<file path="config.mk">
export PLATFORM = asap7
export DESIGN_NAME = fifo_rd_streamer
export DESIGN_NICKNAME = d
export VERILOG_FILES = /design/src/rtl/fifo_pkg.sv /design/src/rtl/fifo_skid_buf.sv /design/src/rtl/fifo_rd_streamer.sv
export SDC_FILE = /design/constraint.sdc
export NUM_CORES = 1
export LEC_CHECK = 0
export ABC_AREA = 1
export ABC_CLOCK_PERIOD_IN_PS = 270
export BUFFER_PORTS_ARGS = -buffer_cell BUFx2_ASAP7_75t_R
export CORE_UTILIZATION = 39
export CORNER = TC
export DETAILED_ROUTE_END_ITERATION = 8
export GPL_ROUTABILITY_DRIVEN = 1
export SLEW_MARGIN = 40
export SYNTH_ARGS = -nofsm -noshare
export SYNTH_HDL_FRONTEND = slang
export SYNTH_HIERARCHICAL = 1
export SYNTH_MINIMUM_KEEP_SIZE = 0
export SYNTH_SLANG_ARGS = --single-unit
</file>
<file path="constraint.sdc">
# times in ps, capacitances in fF
create_clock -name clk -period 270 [get_ports clk]
set_input_delay 0 -clock clk [delete_from_list [all_inputs] [get_ports clk]]
set_output_delay 0 -clock clk [all_outputs]
set_load 0.5 [all_outputs]
</file>
<file path="src/rtl/fifo_pkg.sv">
// fifo_pkg: shared definitions for the FIFO read-side streamer.
//   DATA_W_DEF / BUF_DEPTH_DEF : default data width and skid buffer depth
//   rd_state_e                 : streamer control states
//   fifo_data_t                : one FIFO word at the default width
//   sat_inc32()                : saturating 32-bit increment for statistics
package fifo_pkg;

  localparam int DATA_W_DEF    = 128;
  localparam int BUF_DEPTH_DEF = 2;

  typedef enum logic [1:0] {
    IDLE  = 2'd0,
    RUN   = 2'd1,
    FLUSH = 2'd2
  } rd_state_e;

  typedef logic [DATA_W_DEF-1:0] fifo_data_t;

  // Counter increment that sticks at all-ones instead of wrapping.
  function automatic logic [31:0] sat_inc32(input logic [31:0] v);
    return (v == 32'hFFFF_FFFF) ? v : (v + 32'd1);
  endfunction

endpackage

</file>
<file path="src/rtl/fifo_skid_buf.sv">
// fifo_skid_buf: DEPTH-entry register buffer behind the FIFO read port.
//   clk, rstn        : clock, asynchronous active-low reset
//   clear            : drop all held entries (pointers and count to zero)
//   push, push_data  : write one entry at the tail
//   pop              : retire the head entry
//   head_data        : head entry, read straight out of register storage
//   occ              : number of entries held (0..DEPTH)
// A simultaneous push and pop advances both pointers and keeps occ unchanged.
module fifo_skid_buf
  import fifo_pkg::*;
#(
  parameter int DATA_W = DATA_W_DEF,
  parameter int DEPTH  = BUF_DEPTH_DEF
) (
  input  logic                     clk,
  input  logic                     rstn,
  input  logic                     clear,
  input  logic                     push,
  input  logic [DATA_W-1:0]        push_data,
  input  logic                     pop,
  output logic [DATA_W-1:0]        head_data,
  output logic [$clog2(DEPTH):0]   occ
);

  localparam int PTR_W = $clog2(DEPTH);
  localparam int OCC_W = PTR_W + 1;

  logic [DATA_W-1:0] mem [DEPTH];
  logic [PTR_W-1:0]  wr_ptr;
  logic [PTR_W-1:0]  rd_ptr;
  logic [OCC_W-1:0]  count;
  logic              do_push;
  logic              do_pop;

  // A full buffer still accepts a push when the head leaves on the same edge.
  assign do_pop  = pop && (count != {OCC_W{1'b0}});
  assign do_push = push && ((count != OCC_W'(DEPTH)) || do_pop);

  // Pointer and occupancy bookkeeping; pointers wrap because DEPTH is a power of 2.
  always_ff @(posedge clk or negedge rstn) begin
    if (!rstn) begin
      wr_ptr <= {PTR_W{1'b0}};
      rd_ptr <= {PTR_W{1'b0}};
      count  <= {OCC_W{1'b0}};
    end else if (clear) begin
      wr_ptr <= {PTR_W{1'b0}};
      rd_ptr <= {PTR_W{1'b0}};
      count  <= {OCC_W{1'b0}};
    end else begin
      if (do_push) wr_ptr <= wr_ptr + PTR_W'(1);
      if (do_pop)  rd_ptr <= rd_ptr + PTR_W'(1);
      case ({do_push, do_pop})
        2'b10:   count <= count + OCC_W'(1);
        2'b01:   count <= count - OCC_W'(1);
        default: count <= count;
      endcase
    end
  end

  // Entry storage; cleared on reset so nothing stale can reach m_data afterwards.
  always_ff @(posedge clk or negedge rstn) begin
    if (!rstn) begin
      for (int i = 0; i < DEPTH; i++) mem[i] <= {DATA_W{1'b0}};
    end else if (do_push && !clear) begin
      mem[wr_ptr] <= push_data;
    end
  end

  assign head_data = mem[rd_ptr];
  assign occ       = count;

endmodule

</file>
<file path="src/rtl/fifo_rd_streamer.sv">
// fifo_rd_streamer: drains a synchronous FIFO (1-cycle read latency) into a
// valid/ready stream at full throughput, with a flush mode.
//   clk, rstn                 : clock, asynchronous active-low reset
//   fifo_rden/empty/rddata    : FIFO read port
//   i_en                      : enable draining
//   i_flush                   : single-cycle flush request (beats i_en)
//   m_valid/m_data/m_ready    : output stream; m_valid depends on registers only
//   o_busy                    : not idle, or data held / read in flight
//   o_flush_done              : one-cycle pulse when a flush completes
//   o_occ                     : skid buffer entries held
// Optional macro FIFO_RD_STATS_EN adds o_beat_cnt / o_stall_cnt (saturating,
// cleared by reset and by i_flush).
module fifo_rd_streamer
  import fifo_pkg::*;
#(
  parameter int DATA_W    = DATA_W_DEF,
  parameter int BUF_DEPTH = BUF_DEPTH_DEF,
  parameter int RD_LAT    = 1
) (
  input  logic                        clk,
  input  logic                        rstn,
  output logic                        fifo_rden,
  input  logic                        fifo_empty,
  input  logic [DATA_W-1:0]           fifo_rddata,
  input  logic                        i_en,
  input  logic                        i_flush,
  output logic                        m_valid,
  output logic [DATA_W-1:0]           m_data,
  input  logic                        m_ready,
  output logic                        o_busy,
  output logic                        o_flush_done,
  output logic [$clog2(BUF_DEPTH):0]  o_occ
`ifdef FIFO_RD_STATS_EN
  ,
  output logic [31:0]                 o_beat_cnt,
  output logic [31:0]                 o_stall_cnt
`endif
);

  localparam int OCC_W = $clog2(BUF_DEPTH) + 1;
  localparam int INF_W = $clog2(RD_LAT + 1);
  localparam logic [OCC_W:0] DEPTH_V = (OCC_W+1)'(BUF_DEPTH);

  rd_state_e          state;
  rd_state_e          next_state;
  logic [INF_W-1:0]   inflight;
  logic [OCC_W-1:0]   occ;
  logic [OCC_W:0]     demand;
  logic               pop;
  logic               push;
  logic               clear;
  logic               has_room;
  logic               drained;
  logic               flush_done;

  assign m_valid  = (occ != {OCC_W{1'b0}}) && (state != FLUSH);
  assign pop      = m_valid && m_ready;
  // Entries that will be owed space after this edge; pop implies occ>=1 so no underflow.
  assign demand   = (OCC_W+1)'(occ) + (OCC_W+1)'(inflight) - (OCC_W+1)'(pop);
  assign has_room = demand < DEPTH_V;
  assign drained  = fifo_empty && (inflight == {INF_W{1'b0}});
  // Returning data is discarded while flushing.
  assign push     = (inflight != {INF_W{1'b0}}) && (state != FLUSH);
  assign clear    = i_flush && (state != FLUSH);

  fifo_skid_buf #(
    .DATA_W (DATA_W),
    .DEPTH  (BUF_DEPTH)
  ) u_buf (
    .clk       (clk),
    .rstn      (rstn),
    .clear     (clear),
    .push      (push),
    .push_data (fifo_rddata),
    .pop       (pop),
    .head_data (m_data),
    .occ       (occ)
  );

  // Next-state and read-issue decode. IDLE with i_en already issues the first
  // read so the first beat appears two cycles after enable.
  always_comb begin
    next_state = state;
    fifo_rden  = 1'b0;
    case (state)
      IDLE: begin
        if (i_flush) begin
          next_state = FLUSH;
        end else if (i_en) begin
          next_state = RUN;
          fifo_rden  = !fifo_empty && has_room;
        end else begin
          next_state = IDLE;
        end
      end
      RUN: begin
        if (i_flush) begin
          next_state = FLUSH;
        end else if (i_en) begin
          next_state = RUN;
          fifo_rden  = !fifo_empty && has_room;
        end else if (inflight == {INF_W{1'b0}}) begin
          next_state = IDLE;
        end else begin
          next_state = RUN;
        end
      end
      FLUSH: begin
        fifo_rden = !fifo_empty;
        if (drained) begin
          next_state = IDLE;
        end else begin
          next_state = FLUSH;
        end
      end
      default: begin
        next_state = IDLE;
        fifo_rden  = 1'b0;
      end
    endcase
  end

  // State register, in-flight read tracker and flush completion pulse.
  always_ff @(posedge clk or negedge rstn) begin
    if (!rstn) begin
      state      <= IDLE;
      inflight   <= {INF_W{1'b0}};
      flush_done <= 1'b0;
    end else begin
      state      <= next_state;
      inflight   <= fifo_rden ? INF_W'(1) : {INF_W{1'b0}};
      flush_done <= (state == FLUSH) && drained;
    end
  end

  assign o_occ        = occ;
  assign o_flush_done = flush_done;
  assign o_busy       = (state != IDLE) || (occ != {OCC_W{1'b0}}) ||
                        (inflight != {INF_W{1'b0}});

`ifdef FIFO_RD_STATS_EN
  logic [31:0] beat_cnt;
  logic [31:0] stall_cnt;

  // Beat and stall statistics, saturating at all-ones.
  always_ff @(posedge clk or negedge rstn) begin
    if (!rstn) begin
      beat_cnt  <= 32'd0;
      stall_cnt <= 32'd0;
    end else if (i_flush) begin
      beat_cnt  <= 32'd0;
      stall_cnt <= 32'd0;
    end else begin
      if (pop)                 beat_cnt  <= sat_inc32(beat_cnt);
      if (m_valid && !m_ready) stall_cnt <= sat_inc32(stall_cnt);
    end
  end

  assign o_beat_cnt  = beat_cnt;
  assign o_stall_cnt = stall_cnt;
`endif

endmodule
</file>
==> results by group, run 1 <==
STA
  – Setup Skew: 6.937 ps
  – Hold WS: 4.171 ps
  – Max-slew violations: 0
  – Fin crit share: 111.1%
  – Crit path setup slack, layout: -29.99 ps
  – Final setup vio count: 386
  – Max_slew headroom: 61.89%
  – Worst slew pin tran: 122.0 ps
  – FMAX: 3333 MHz
  – Final hold viol count: 0
  – Period minus WS final: 300.0 ps
  – Setup TNS: -6999 ps
  – RSZ-0062 raised after global routing: true

Layout
  – Core Util, Final: 60.20%
  – Post-route design area: 290.1 um^2
  – N_diodes: 0
  – Nets: 2455
  – Area Overhead vs Synth: 52.24%
  – Non-Filler Instances: 2493
  – Share of layout cells above drive strength 1: 57.53%

Setup path
  – Critical path data arrival time: 363 ps
  – Flop2flop setup slack: -30 ps
  – Kind of critical path: reg2reg
  – Crit end category: register
  – CP required: 333 ps
  – Crit-path max FO: 15
  – FF-to-FF path depth: 9
  – FF-to-FF End: u_buf/mem[84]
  – Startpoint Class: register
  – Reg2reg start: state[0]

Global routing
  – GRT Residual Overflow: 0
  – Largest net degree at the start of global routing: 69
  – GRT M4 Usage: 2.468%
  – Total track usage: 9.506%
  – Routing usage on M3: 19.50%
  – First-pass GRT wire length: 7.318 mm
  – M2 Usage GRT: 22.45%
  – Most Crowded Layer GR: M2
  – Vias in the first global route: 14020

Worst hold path
  – WHS Endpoint: u_buf/mem[119]
  – Hold depth: 6
  – Worst min-delay path class: in2reg
  – Min-delay src: fifo_rddata[119]

Status
  – Status: complete, but fails checks
  – Failing checks: setup timing

Synthesis
  – Synth area leader: DFFASRHQNx1
  – FFs w/ async S/R, synth: 100.0%
  – Simple-Gate Fraction of Synth Area: 19.13%
  – Largest family of logic cells by synthesized area: compound AO/OA/AOI/OAI gates
  – Synth top area share: 52.52%
  – Adder-Cell Fraction of Synth Area: 0%
  – Register area share after synthesis: 52.52%
  – Synth Instances: 1178
  – Post-Syn Area: 190.5 um^2
  – Most common flop cell mapped by yosys: DFFASRHQNx1
  – Synth Register Bits: 264
  – Synth cell types: 26
  – Most frequent cells after synthesis: DFFASRHQNx1 (264), NOR2x1 (264), AO21x2 (162)
  – Syn avg cell area: 0.1618 um^2
  – Top post-synthesis cells by area: DFFASRHQNx1 (53%), NOR2x1 (12%), AO21x2 (8.7%)
  – Xor/xnor share of the synthesized area: 0.1683%
  – Compound-Gate Fraction of Synth Area: 21.75%
  – Total of warnings raised by yosys: 33

Die
  – DIE AREA: 581.0 um^2
  – Width of the die: 24.10 um
  – Initial Utilization: 39.55%
  – # rows: 81
  – Core area: 481.8 um^2
  – # IOs: 268
  – Die height: 24.10 um

Power and ir drop
  – Sw Ratio: 33.16%
  – PD cells: 25400 mW/mm^2
  – Seq pwr share: 34.8%
  – Internal power: 4.925 mW
  – Pwr Total: 7.369 mW
  – Combinational Power Share: 53.1%
  – Leakage: 227.6 nW
  – VDD IR-drop max: 0.01544 V
  – Switching Power: 2.443 mW
  – Clk pwr share: 12.1%

Clock tree
  – TritonCTS Buffers: 16
  – CTS sink count: 264
  – Clock transition at the registers of the reported paths: 19 ps
  – Root Driver: BUFx8
  – Later-pin clock latency in the skew report: 85 ps
  – H-Tree Depth: 1
  – Clock buffer depth: 3
  – CTS tree: done

Route
  – M3 WL post-DR: 2.488 mm
  – DR DRC count: 0
  – WL M2: 1.890 mm
  – Via count: 15440
  – Post-DRT Antenna Nets: 0
  – Post-Route WL: 4.968 mm
  – Initial drt markers: 322
  – WL/cell: 1.993 um
  – Wire length on M4: 414 um
  – DR vias/cell: 6.192
  – DRT Pass-1 Iters: 4

Place
  – Setup WS pre-CTS: -23.52 ps
  – Dpl cells: 1871
  – Port bufs: 267
  – Global placement routability congestion: 0.5301
  – Area post-placement: 228.1 um^2
  – Post-DP HPWL: 2.999 mm

Flow run
  – Number of max-cap violations: 0
[metal layers]
metal	vias to the layer above	share of wire [%]
M1	5866	-
M2	8577	38
M3	833	50
M4	161	8.3
M5	0	3.5
M6	0	0
M7	-	0
[power by group through the flow]
stage                     clock network (mW)  registers, mW  logic, mW
after floorplan                            0           2.51       2.41
after global placement                     0           2.55       3.21
after detailed placement                   0           2.56       3.22
after CTS                              0.902           2.56       3.77
after global routing                   0.935           2.60       4.10
final                                  0.890           2.57       3.91
[cell families after synthesis]
group / after synthesis
other: 2
buffers and inverters: 101
XOR/XNOR: 2
AO/OA/AOI/OAI: 399
flip-flops: 264
AND/OR/NAND/NOR: 410
[what timing repair did]
action                                  CTS  global route
pin swaps                                52             9
hold buffers                            385           178
gates cloned                              8             7
setup buffers                             7             9
endpoints found under the setup margin  386           387
endpoints found under the hold margin   528           121
[final cells by class]
cell class                      instances  area (um^2)
Fill cell                            2217        191.8
Tie cell                              264        11.55
Timing Repair Buffer                  949        81.08
Clock inverter                          1      0.07290
Inverter                               15       0.8602
Multi-Input combinational cell        811        85.38
Sequential cell                       264        100.1
Clock buffer                           27        6.342
Tap cell                              162        4.724
[state kept, by name, summed over array words and instances, names as in the netlist]
signal        count
u_buf/occ         2
u_buf/rd_ptr      1
u_buf/mem       256
u_buf/wr_ptr      1
inflight          1
o_flush_done      1
state             2
[critical path: stages, from the launching register on]
cell         delay [ps]
DFFASRHQNx1          65
INVx2                15
NOR2x2               19
NOR2x1               21
OR2x2                28
NOR2x2               21
BUFx6f               30
BUFx6f               35
NOR2x1               13
AO21x2               17
[worst max-delay path by stage]
stage                 startpoint  cells past startpoint              to  slack (ps)
global placement    u_buf/occ[1]                      9   u_buf/mem[80]         -20
global route            state[0]                      9   u_buf/mem[63]         -41
finish                  state[0]                      9   u_buf/mem[84]         -30
CTS                     state[0]                     10  u_buf/mem[146]         -24
detailed placement  u_buf/occ[1]                      9    u_buf/mem[2]         -24
floorplan           u_buf/occ[1]                      9  u_buf/mem[128]         -25
[placed cells by master (no fill, tap or decap)]
| cell type | netlist | routed |
|---|---|---|
| AND2x2 | 129 | 64 |
| AND2x4 | 0 | 65 |
| AND3x1 | 2 | 2 |
| AO21x1 | 94 | 94 |
| AO21x2 | 162 | 162 |
| AO22x1 | 1 | 1 |
| AOI21x1 | 135 | 135 |
| BUFx10 | 0 | 3 |
| BUFx12f | 24 | 30 |
| BUFx16f | 0 | 18 |
| BUFx2 | 38 | 768 |
| BUFx3 | 19 | 101 |
| BUFx4f | 0 | 5 |
| BUFx6f | 5 | 40 |
| BUFx8 | 0 | 11 |
| DFFASRHQNx1 | 264 | 264 |
| INVx1 | 13 | 10 |
| INVx2 | 1 | 2 |
| INVx3 | 0 | 2 |
| INVx4 | 1 | 1 |
| INVx8 | 0 | 1 |
| NAND2x1 | 7 | 7 |
| NAND3x1 | 2 | 2 |
| NOR2x1 | 264 | 206 |
| NOR2x2 | 4 | 62 |
| NOR3x2 | 1 | 1 |
| OA211x2 | 1 | 1 |
| OA21x2 | 1 | 1 |
| OAI21x1 | 5 | 5 |
| OR2x2 | 1 | 1 |
| TIEHIx1 | 2 | 264 |
| XNOR2x2 | 1 | 1 |
| XOR2x2 | 1 | 1 |
No activity file was read; power rests on OpenSTA's default activity.
==> run 2: changes to the inputs <==
--- a/config.mk
+++ b/config.mk
@@ -5,13 +5,13 @@
 export SDC_FILE = /design/constraint.sdc
 export NUM_CORES = 1
 export LEC_CHECK = 0
-export ABC_AREA = 1
 export ABC_CLOCK_PERIOD_IN_PS = 270
 export BUFFER_PORTS_ARGS = -buffer_cell BUFx2_ASAP7_75t_R
-export CORE_UTILIZATION = 39
+export CORE_UTILIZATION = 45
 export CORNER = TC
 export DETAILED_ROUTE_END_ITERATION = 8
 export GPL_ROUTABILITY_DRIVEN = 1
+export PLACE_DENSITY = 0.7
 export SLEW_MARGIN = 40
 export SYNTH_ARGS = -nofsm -noshare
 export SYNTH_HDL_FRONTEND = slang
==> run 2 against run 1 <==
The flow still finishes with violations (setup timing). Critical path depth unchanged. Hold slack gained 3.5 ps. Clock-buffer cell count rose by 29. Combinational power decreased by 5%. Register-to-register slack lost 15 ps. Sequential share of layout area down 2.0 points. Sequential cell count is the same. Largest power group unchanged.
==> results by group, run 2 <==
Layout
  – Commonest cells after routing, fill and taps aside: BUFx2 (935), DFFASRHQNx1 (264), TIEHIx1 (264), OA21x2 (258), INVx1 (134)
  – Biggest register: u_buf/mem
  – Core Util, Final: 70.79% (+11 points)
  – Post-route design area: 307.6 um^2 (+6.0%)
  – Most common cell after layout, fill and taps aside: BUFx2
  – Area taken by multi-input logic gates: 81.63 um^2 (-4.4%)
  – N_diodes: 0 (unchanged)
  – Area Overhead vs Synth: 55.84%
  – Nets: 2740 (+12%)
  – Share of layout cells above drive strength 1: 54.97% (-2.6 points)
  – Number of flip-flops under the largest register name: 256 (unchanged)
  – Register area: 100.1 um^2 (unchanged)
  – Filler cell count: 1807 (-18%)

Power and ir drop
  – VDD IR-drop max: 0.009297 V (-40%)
  – Clk pwr share: 13.9% (+1.8 points)
  – Leakage: 249.0 nW (+9.4%)
  – Seq pwr share: 33.6% (-1.2 points)
  – Sw Ratio: 34.70% (+1.5 points)
  – Internal power: 4.640 mW (-5.8%)
  – Switching Power: 2.466 mW (+0.92%)
  – Combinational Power Share: 52.5% (-0.6 points)
  – PD cells: 23110 mW/mm^2 (-9.0%)

Route
  – DR vias/cell: 6.873 (+11%)
  – WL/cell: 2.265 um (+14%)
  – Post-DRT Antenna Nets: 0 (unchanged)
  – Via count: 19100 (+24%)
  – WL M2: 1.944 mm (+2.9%)
  – M3 WL post-DR: 3.257 mm (+31%)
  – Initial drt markers: 403 (+25%)
  – Post-Route WL: 6.294 mm (+27%)
  – DRT Pass-1 Iters: 5 (+1)
  – DR DRC count: 0 (unchanged)
  – Wire length on M4: 879 um (+110%)

STA
  – Max_slew headroom: 57.16% (-4.7 points)
  – Final hold viol count: 0 (unchanged)
  – Setup Skew: 5.641 ps (-1.297 ps)
  – Final setup vio count: 389 (+0.78%)
  – Period minus WS final: 314.9 ps (+14.92 ps)
  – Max-slew violations: 0 (unchanged)
  – Fin crit share: 116.6% (+5.5 points)
  – RSZ-0062 raised after global routing: true
  – Worst slew pin tran: 137.1 ps (+15.12 ps)
  – Crit path setup slack, layout: -44.90 ps (-14.92 ps)
  – FMAX: 3176 MHz (-4.7%)

Setup path
  – Critical path data arrival time: 392 ps (+29 ps)
  – FF-to-FF End: u_buf/mem[110]
  – Crit-path max FO: 13 (-2)
  – Flop2flop setup slack: -45 ps (-15 ps)
  – Startpoint Class: register
  – Reg2reg start: state[1]
  – Crit end category: register
  – FF-to-FF path depth: 9 (unchanged)
  – Kind of critical path: reg2reg
  – CP required: 347 ps (+14 ps)

Synthesis
  – Xor/xnor share of the synthesized area: 0.1625% (-0.0058 points)
  – Most common flop cell mapped by yosys: DFFASRHQNx1
  – Most frequent cell after synthesis: DFFASRHQNx1
  – Top post-synthesis cells by area: DFFASRHQNx1 (51%), OA21x2 (13%), AOI21x1 (7.6%)
  – Compound-Gate Fraction of Synth Area: 27.42% (+5.7 points)
  – Syn avg cell area: 0.1476 um^2 (-8.7%)
  – Synth top area share: 50.71% (-1.8 points)
  – Total of warnings raised by yosys: 33 (unchanged)
  – Adder-Cell Fraction of Synth Area: 0% (unchanged)
  – Post-Syn Area: 197.4 um^2 (+3.6%)
  – Synth cell types: 30 (+15%)
  – Synth area leader: DFFASRHQNx1
  – Synth Instances: 1337 (+13%)
  – FFs w/ async S/R, synth: 100.0% (unchanged)
  – Register area share after synthesis: 50.71% (-1.8 points)
  – Largest family of logic cells by synthesized area: compound AO/OA/AOI/OAI gates
  – Synth Register Bits: 264 (unchanged)
  – Simple-Gate Fraction of Synth Area: 13.23% (-5.9 points)
  – Most frequent cells after synthesis: DFFASRHQNx1 (264), OA21x2 (258), INVx1 (136)

Global routing
  – GRT Residual Overflow: 0 (unchanged)
  – Largest net degree at the start of global routing: 53 (-23%)
  – Vias in the first global route: 16290 (+16%)
  – Total track usage: 12.38% (+2.9 points)
  – First-pass GRT wire length: 8.528 mm (+17%)

Clock tree
  – Later-pin clock latency in the skew report: 97 ps (+12 ps)
  – CTS tree: done
  – H-Tree Depth: 2 (+1)
  – Root Driver: BUFx4
  – CTS sink count: 264 (unchanged)
  – Clock transition at the registers of the reported paths: 15 ps (-4 ps)
  – Clock buffer depth: 3 (unchanged)
  – TritonCTS Buffers: 35 (+19)

Die
  – Width of the die: 22.94 um (-4.8%)
  – DIE AREA: 526.3 um^2 (-9.4%)
  – Die height: 22.94 um (-4.8%)
  – # IOs: 268 (unchanged)
  – Initial Utilization: 45.42% (+5.9 points)
  – # rows: 77 (-4.9%)
  – Core area: 434.5 um^2 (-9.8%)

Place
  – Global placement routability congestion: 0.5547 (+4.6%)
  – Port bufs: 267 (unchanged)
  – Area post-placement: 234.6 um^2 (+2.9%)
  – Post-DP HPWL: 3.385 mm (+13%)

Flow run
  – Number of max-cap violations: 0 (unchanged)

Status
  – Status: complete, but fails checks
  – Failing checks: setup timing

Worst hold path
  – Worst min-delay path class: in2async
-- run 2: cell families after synthesis --
family,after synthesis
xor gates and xnor gates,2
and+or+nand+nor,275
buffers and inverters,267
AOI/OAI and AO/OA,527
other,2
DFF,264
-- run 2: timing repair --
action / in CTS / in global routing
pin swaps: 35 / 29
setup endpoints to repair: 379 / 388
cloned: 14 / 17
endpoints found under the hold margin: 527 / 168
setup buffers: 16 / 20
hold buffers: 418 / 247
-- run 2: worst max-delay path by stage --
stage | to | startpoint
CTS | m_data[48] | u_buf/rd_ptr
floorplan | u_buf/mem[100] | u_buf/occ[1]
finish | u_buf/mem[110] | state[1]
global route | m_data[69] | u_buf/rd_ptr
global placement | u_buf/mem[20] | state[1]
detailed placement | u_buf/mem[253] | state[1]
-- run 2: cell type report --
| type | instances | share of cell area, % |
|---|---|---|
| well taps | 154 | 1.460 |
| repair buffers | 1096 | 30.96 |
| inverters | 140 | 2.043 |
| clock buffers | 56 | 2.697 |
| tie cells | 264 | 3.754 |
| flip-flops and latches | 264 | 32.54 |
| multi-input cells | 805 | 26.54 |
-- run 2: worst max-delay path, stage by stage (launching register included) --
cell	delay (ps)
DFFASRHQNx1	63
INVx2	15
NAND2x2	14
OA21x2	26
AND2x4	22
OA31x2	33
BUFx6f	25
AND3x4	39
BUFx6f	29
OA21x2	24
-- run 2: per-stage QoR --
step           hold WS (ps)  setup WS [ps]  total power, mW  instances  setup TNS, ps
3_3_place_gp          16.55         -30.93            5.497       1994          -5781
2_1_floorplan        -21.16         -34.89            4.657       1599          -7996
3_5_place_dp          17.06         -33.41            5.531       1994          -6288
4_1_cts              -46.42         -37.63            6.802       2498         -11514
6_report              7.653         -44.90            7.106       2779         -12338
5_1_grt               2.036         -55.77            7.324       2779         -16705
-- run 2: metal layers --
| layer | global-route usage, % | share of wire [%] | up-vias |
|---|---|---|---|
| M1 | - | - | 6835 |
| M2 | 29.36 | 31 | 10200 |
| M3 | 25.33 | 52 | 1824 |
| M4 | 2.816 | 14 | 240 |
| M5 | 3.118 | 3.4 | 0 |
| M6 | 0 | 0 | 0 |
| M7 | 0 | 0 | - |
-- run 2: power groups by stage --
stage | Clock (mW) | Combinational (mW) | Sequential, mW
3_5_place_dp | 0 | 3.14 | 2.39
5_1_grt | 1.03 | 3.88 | 2.42
3_3_place_gp | 0 | 3.12 | 2.38
4_1_cts | 0.990 | 3.44 | 2.37
6_report | 0.990 | 3.73 | 2.39
2_1_floorplan | 0 | 2.30 | 2.35
==> run 3: changes to the inputs <==
--- a/config.mk
+++ b/config.mk
@@ -5,6 +5,7 @@
 export SDC_FILE = /design/constraint.sdc
 export NUM_CORES = 1
 export LEC_CHECK = 0
+export ABC_AREA = 1
 export ABC_CLOCK_PERIOD_IN_PS = 270
 export BUFFER_PORTS_ARGS = -buffer_cell BUFx2_ASAP7_75t_R
 export CORE_UTILIZATION = 45
@@ -18,3 +19,4 @@
 export SYNTH_HIERARCHICAL = 1
 export SYNTH_MINIMUM_KEEP_SIZE = 0
 export SYNTH_SLANG_ARGS = --single-unit
+export TNS_END_PERCENT = 1
==> run 3 against run 2 <==
Final area is 5.7% lower. The flow still finishes with violations (setup timing). Sequential power is 6% higher. Sequential share of layout area is 2.0 points higher. Highest routed layer unchanged. Critical endpoint is now u_buf/mem[124].
==> results by group, run 3 (same netlist as run 1, synthesis figures left out) <==
STA
  – Max_slew headroom: 54.16% (-3.0 points)
  – Setup Skew: 7.038 ps (+1.397 ps)
  – Setup TNS: -9839 ps (+2499 ps)
  – Crit path setup slack, layout: -45.08 ps (-0.1774 ps)
  – FMAX: 3174 MHz (about the same)
  – Max-slew violations: 0 (unchanged)
  – RSZ-0062 raised after global routing: true
  – Worst slew pin tran: 146.7 ps (+9.600 ps)
  – Final hold viol count: 0 (unchanged)
  – Final setup vio count: 384 (-1.3%)
  – Fin crit share: 116.7% (about the same)
  – Period minus WS final: 315.1 ps (+0.1774 ps)

Die
  – # rows: 75 (-2.6%)
  – Die height: 22.58 um (-1.6%)
  – Width of the die: 22.58 um (-1.6%)
  – DIE AREA: 509.7 um^2 (-3.1%)
  – Initial Utilization: 45.86% (+0.43 points)
  – # IOs: 268 (unchanged)
  – Core area: 415.5 um^2 (-4.4%)

Setup path
  – Crit-path max FO: 29 (+16)
  – Slowest CP cell: DFFASRHQNx1
  – CP top delay family: simple AND/OR/NAND/NOR gates
  – Crit end category: register
  – CP max stage delay: 71 ps (+8 ps)
  – Bufs and invs on worst path: 2 (-1)
  – Worst-path cell chain: NOR2x2 -> NOR3x2 -> OAI21x1 -> NOR2x2 -> BUFx6f -> BUFx24 -> NOR2x1 -> AO21x1
  – CP required: 345 ps (about the same)
  – Critical path data arrival time: 390 ps (about the same)
  – Kind of critical path: reg2reg
  – CP dominant cell by count: NOR2x2
  – Startpoint Class: register

Clock tree
  – Root Driver: BUFx4
  – Clock buffer depth: 3 (unchanged)
  – CTS sink count: 264 (unchanged)
  – Later-pin clock latency in the skew report: 96 ps (about the same)
  – H-Tree Depth: 2 (unchanged)
  – TritonCTS Buffers: 34 (-2.9%)
  – Clock transition at the registers of the reported paths: 15 ps (about the same)
  – CTS tree: done

Layout
  – N_diodes: 0 (unchanged)
  – Most common cell after layout, fill and taps aside: BUFx2
  – Commonest cells after routing, fill and taps aside: BUFx2 (837), NOR2x1 (264), DFFASRHQNx1 (264), TIEHIx1 (264), AO21x2 (162)
  – Biggest register: u_buf/mem
  – Register area: 100.1 um^2 (unchanged)
  – Share of layout cells above drive strength 1: 57.07% (+2.1 points)
  – Area taken by multi-input logic gates: 80.60 um^2 (-1.3%)
  – Post-route design area: 290.1 um^2 (-5.7%)
  – Non-Filler Instances: 2584 (-7.0%)
  – Nets: 2549 (-7.0%)
  – Filler cell count: 1645 (-9.0%)
  – Area Overhead vs Synth: 52.25%
  – Core Util, Final: 69.81% (-0.98 points)
  – Number of flip-flops under the largest register name: 256 (unchanged)

Place
  – Area post-placement: 224.1 um^2 (-4.5%)
  – Dpl cells: 1847 (-7.4%)
  – Post-DP HPWL: 2.908 mm (-14%)
  – Setup WS pre-CTS: -23.66 ps (+9.742 ps)
  – Global placement routability congestion: 0.5525 (-0.40%)
  – Port bufs: 267 (unchanged)

Global routing
  – Total track usage: 11.39% (-0.99 points)
  – Largest net degree at the start of global routing: 84 (+58%)
  – GRT Residual Overflow: 0 (unchanged)
  – Vias in the first global route: 14730 (-9.6%)
  – First-pass GRT wire length: 7.547 mm (-12%)

Route
  – WL M2: 1.751 mm (-9.9%)
  – Wire length on M4: 652 um (-26%)
  – Post-Route WL: 5.488 mm (-13%)
  – M3 WL post-DR: 2.861 mm (-12%)
  – Via count: 16820 (-12%)
  – Post-DRT Antenna Nets: 0 (unchanged)
  – DR vias/cell: 6.510 (-5.3%)
  – Initial drt markers: 362 (-10%)
  – WL/cell: 2.124 um (-6.2%)
  – DRT Pass-1 Iters: 4 (-1)
  – DR DRC count: 0 (unchanged)

Worst hold path
  – Worst min-delay path class: in2reg

Power and ir drop
  – Leakage: 220.4 nW (-11%)
  – PD cells: 25320 mW/mm^2 (+9.6%)
  – VDD IR-drop max: 0.008240 V (-11%)

Status
  – Failing checks: setup timing
  – Status: complete, but fails checks

Flow run
  – Number of max-cap violations: 0 (unchanged)
run 3: cell types whose count changed in the layout (fill, tap and decap cells not counted), sizes merged, moves of 2 or more:
cell,change
NOR2,+266
OA21,-257
OR4,-129
NAND2,-124
AO21,+123
INV,-123
AND2,+122
BUF,-75
AOI21,+6
OAI21,+4
AND3,-2
NAND3,+2
run 3: metal layers:
metal | GRT usage, % | part of all wire (%) | vias up
M1 | - | - | 6063
M2 | 25.69 | 32 | 9114
M3 | 23.71 | 52 | 1425
M4 | 3.123 | 12 | 219
M5 | 3.314 | 4.0 | 0
M6 | 0 | 0 | 0
M7 | 0 | 0 | -
run 3: tightest hold or removal path, delay by kind of cell:
family | cells | cell delay, ps
AO/OA/AOI/OAI | 1 | 29
buffers and inverters | 5 | 90
run 3: metrics by stage:
step / hold WS [ps] / power [mW]
2_1_floorplan: -21.16 / 4.816
3_3_place_gp: 17.21 / 5.641
3_5_place_dp: 17.61 / 5.674
4_1_cts: -75.25 / 7.109
5_1_grt: 2.753 / 7.577
6_report: 9.010 / 7.346
run 3: final timing paths:
check                                from             end  slack [ps]  depth (start not counted)
setup / recovery                 state[1]  u_buf/mem[124]         -45                          8
hold reg to reg            u_buf/mem[217]  u_buf/mem[217]          76                          2
min in group asynchronous            rstn  u_buf/mem[131]          12                          6
hold / removal                       i_en        state[0]           9                          6
max in group asynchronous            rstn  u_buf/mem[155]         126                          7
setup reg to reg                 state[1]  u_buf/mem[124]         -45                          8
run 3: report_power, final:
part,internal (mW),switching (mW)
Clock,0.524,0.412
Sequential,2.03,0.505
Combinational,2.33,1.55
run 3: cell type report:
cell class,count,area share [%]
tie,264,3.981
sequential,264,34.50
multi-input combinational,811,27.78
clock buffer,54,2.649
inverter,15,0.3317
timing repair inverter,2,0.1759
tap,150,1.508
timing repair buffer,1023,29.04
clock inverter,1,0.03016
run 3: timing repair:
item,4_1_cts,5_1_grt
setup buffers,7,2
endpoints found under the hold margin,528,147
gates cloned,11,0
hold buffers,386,276
pin swaps,25,32
endpoints found under the setup margin,386,390
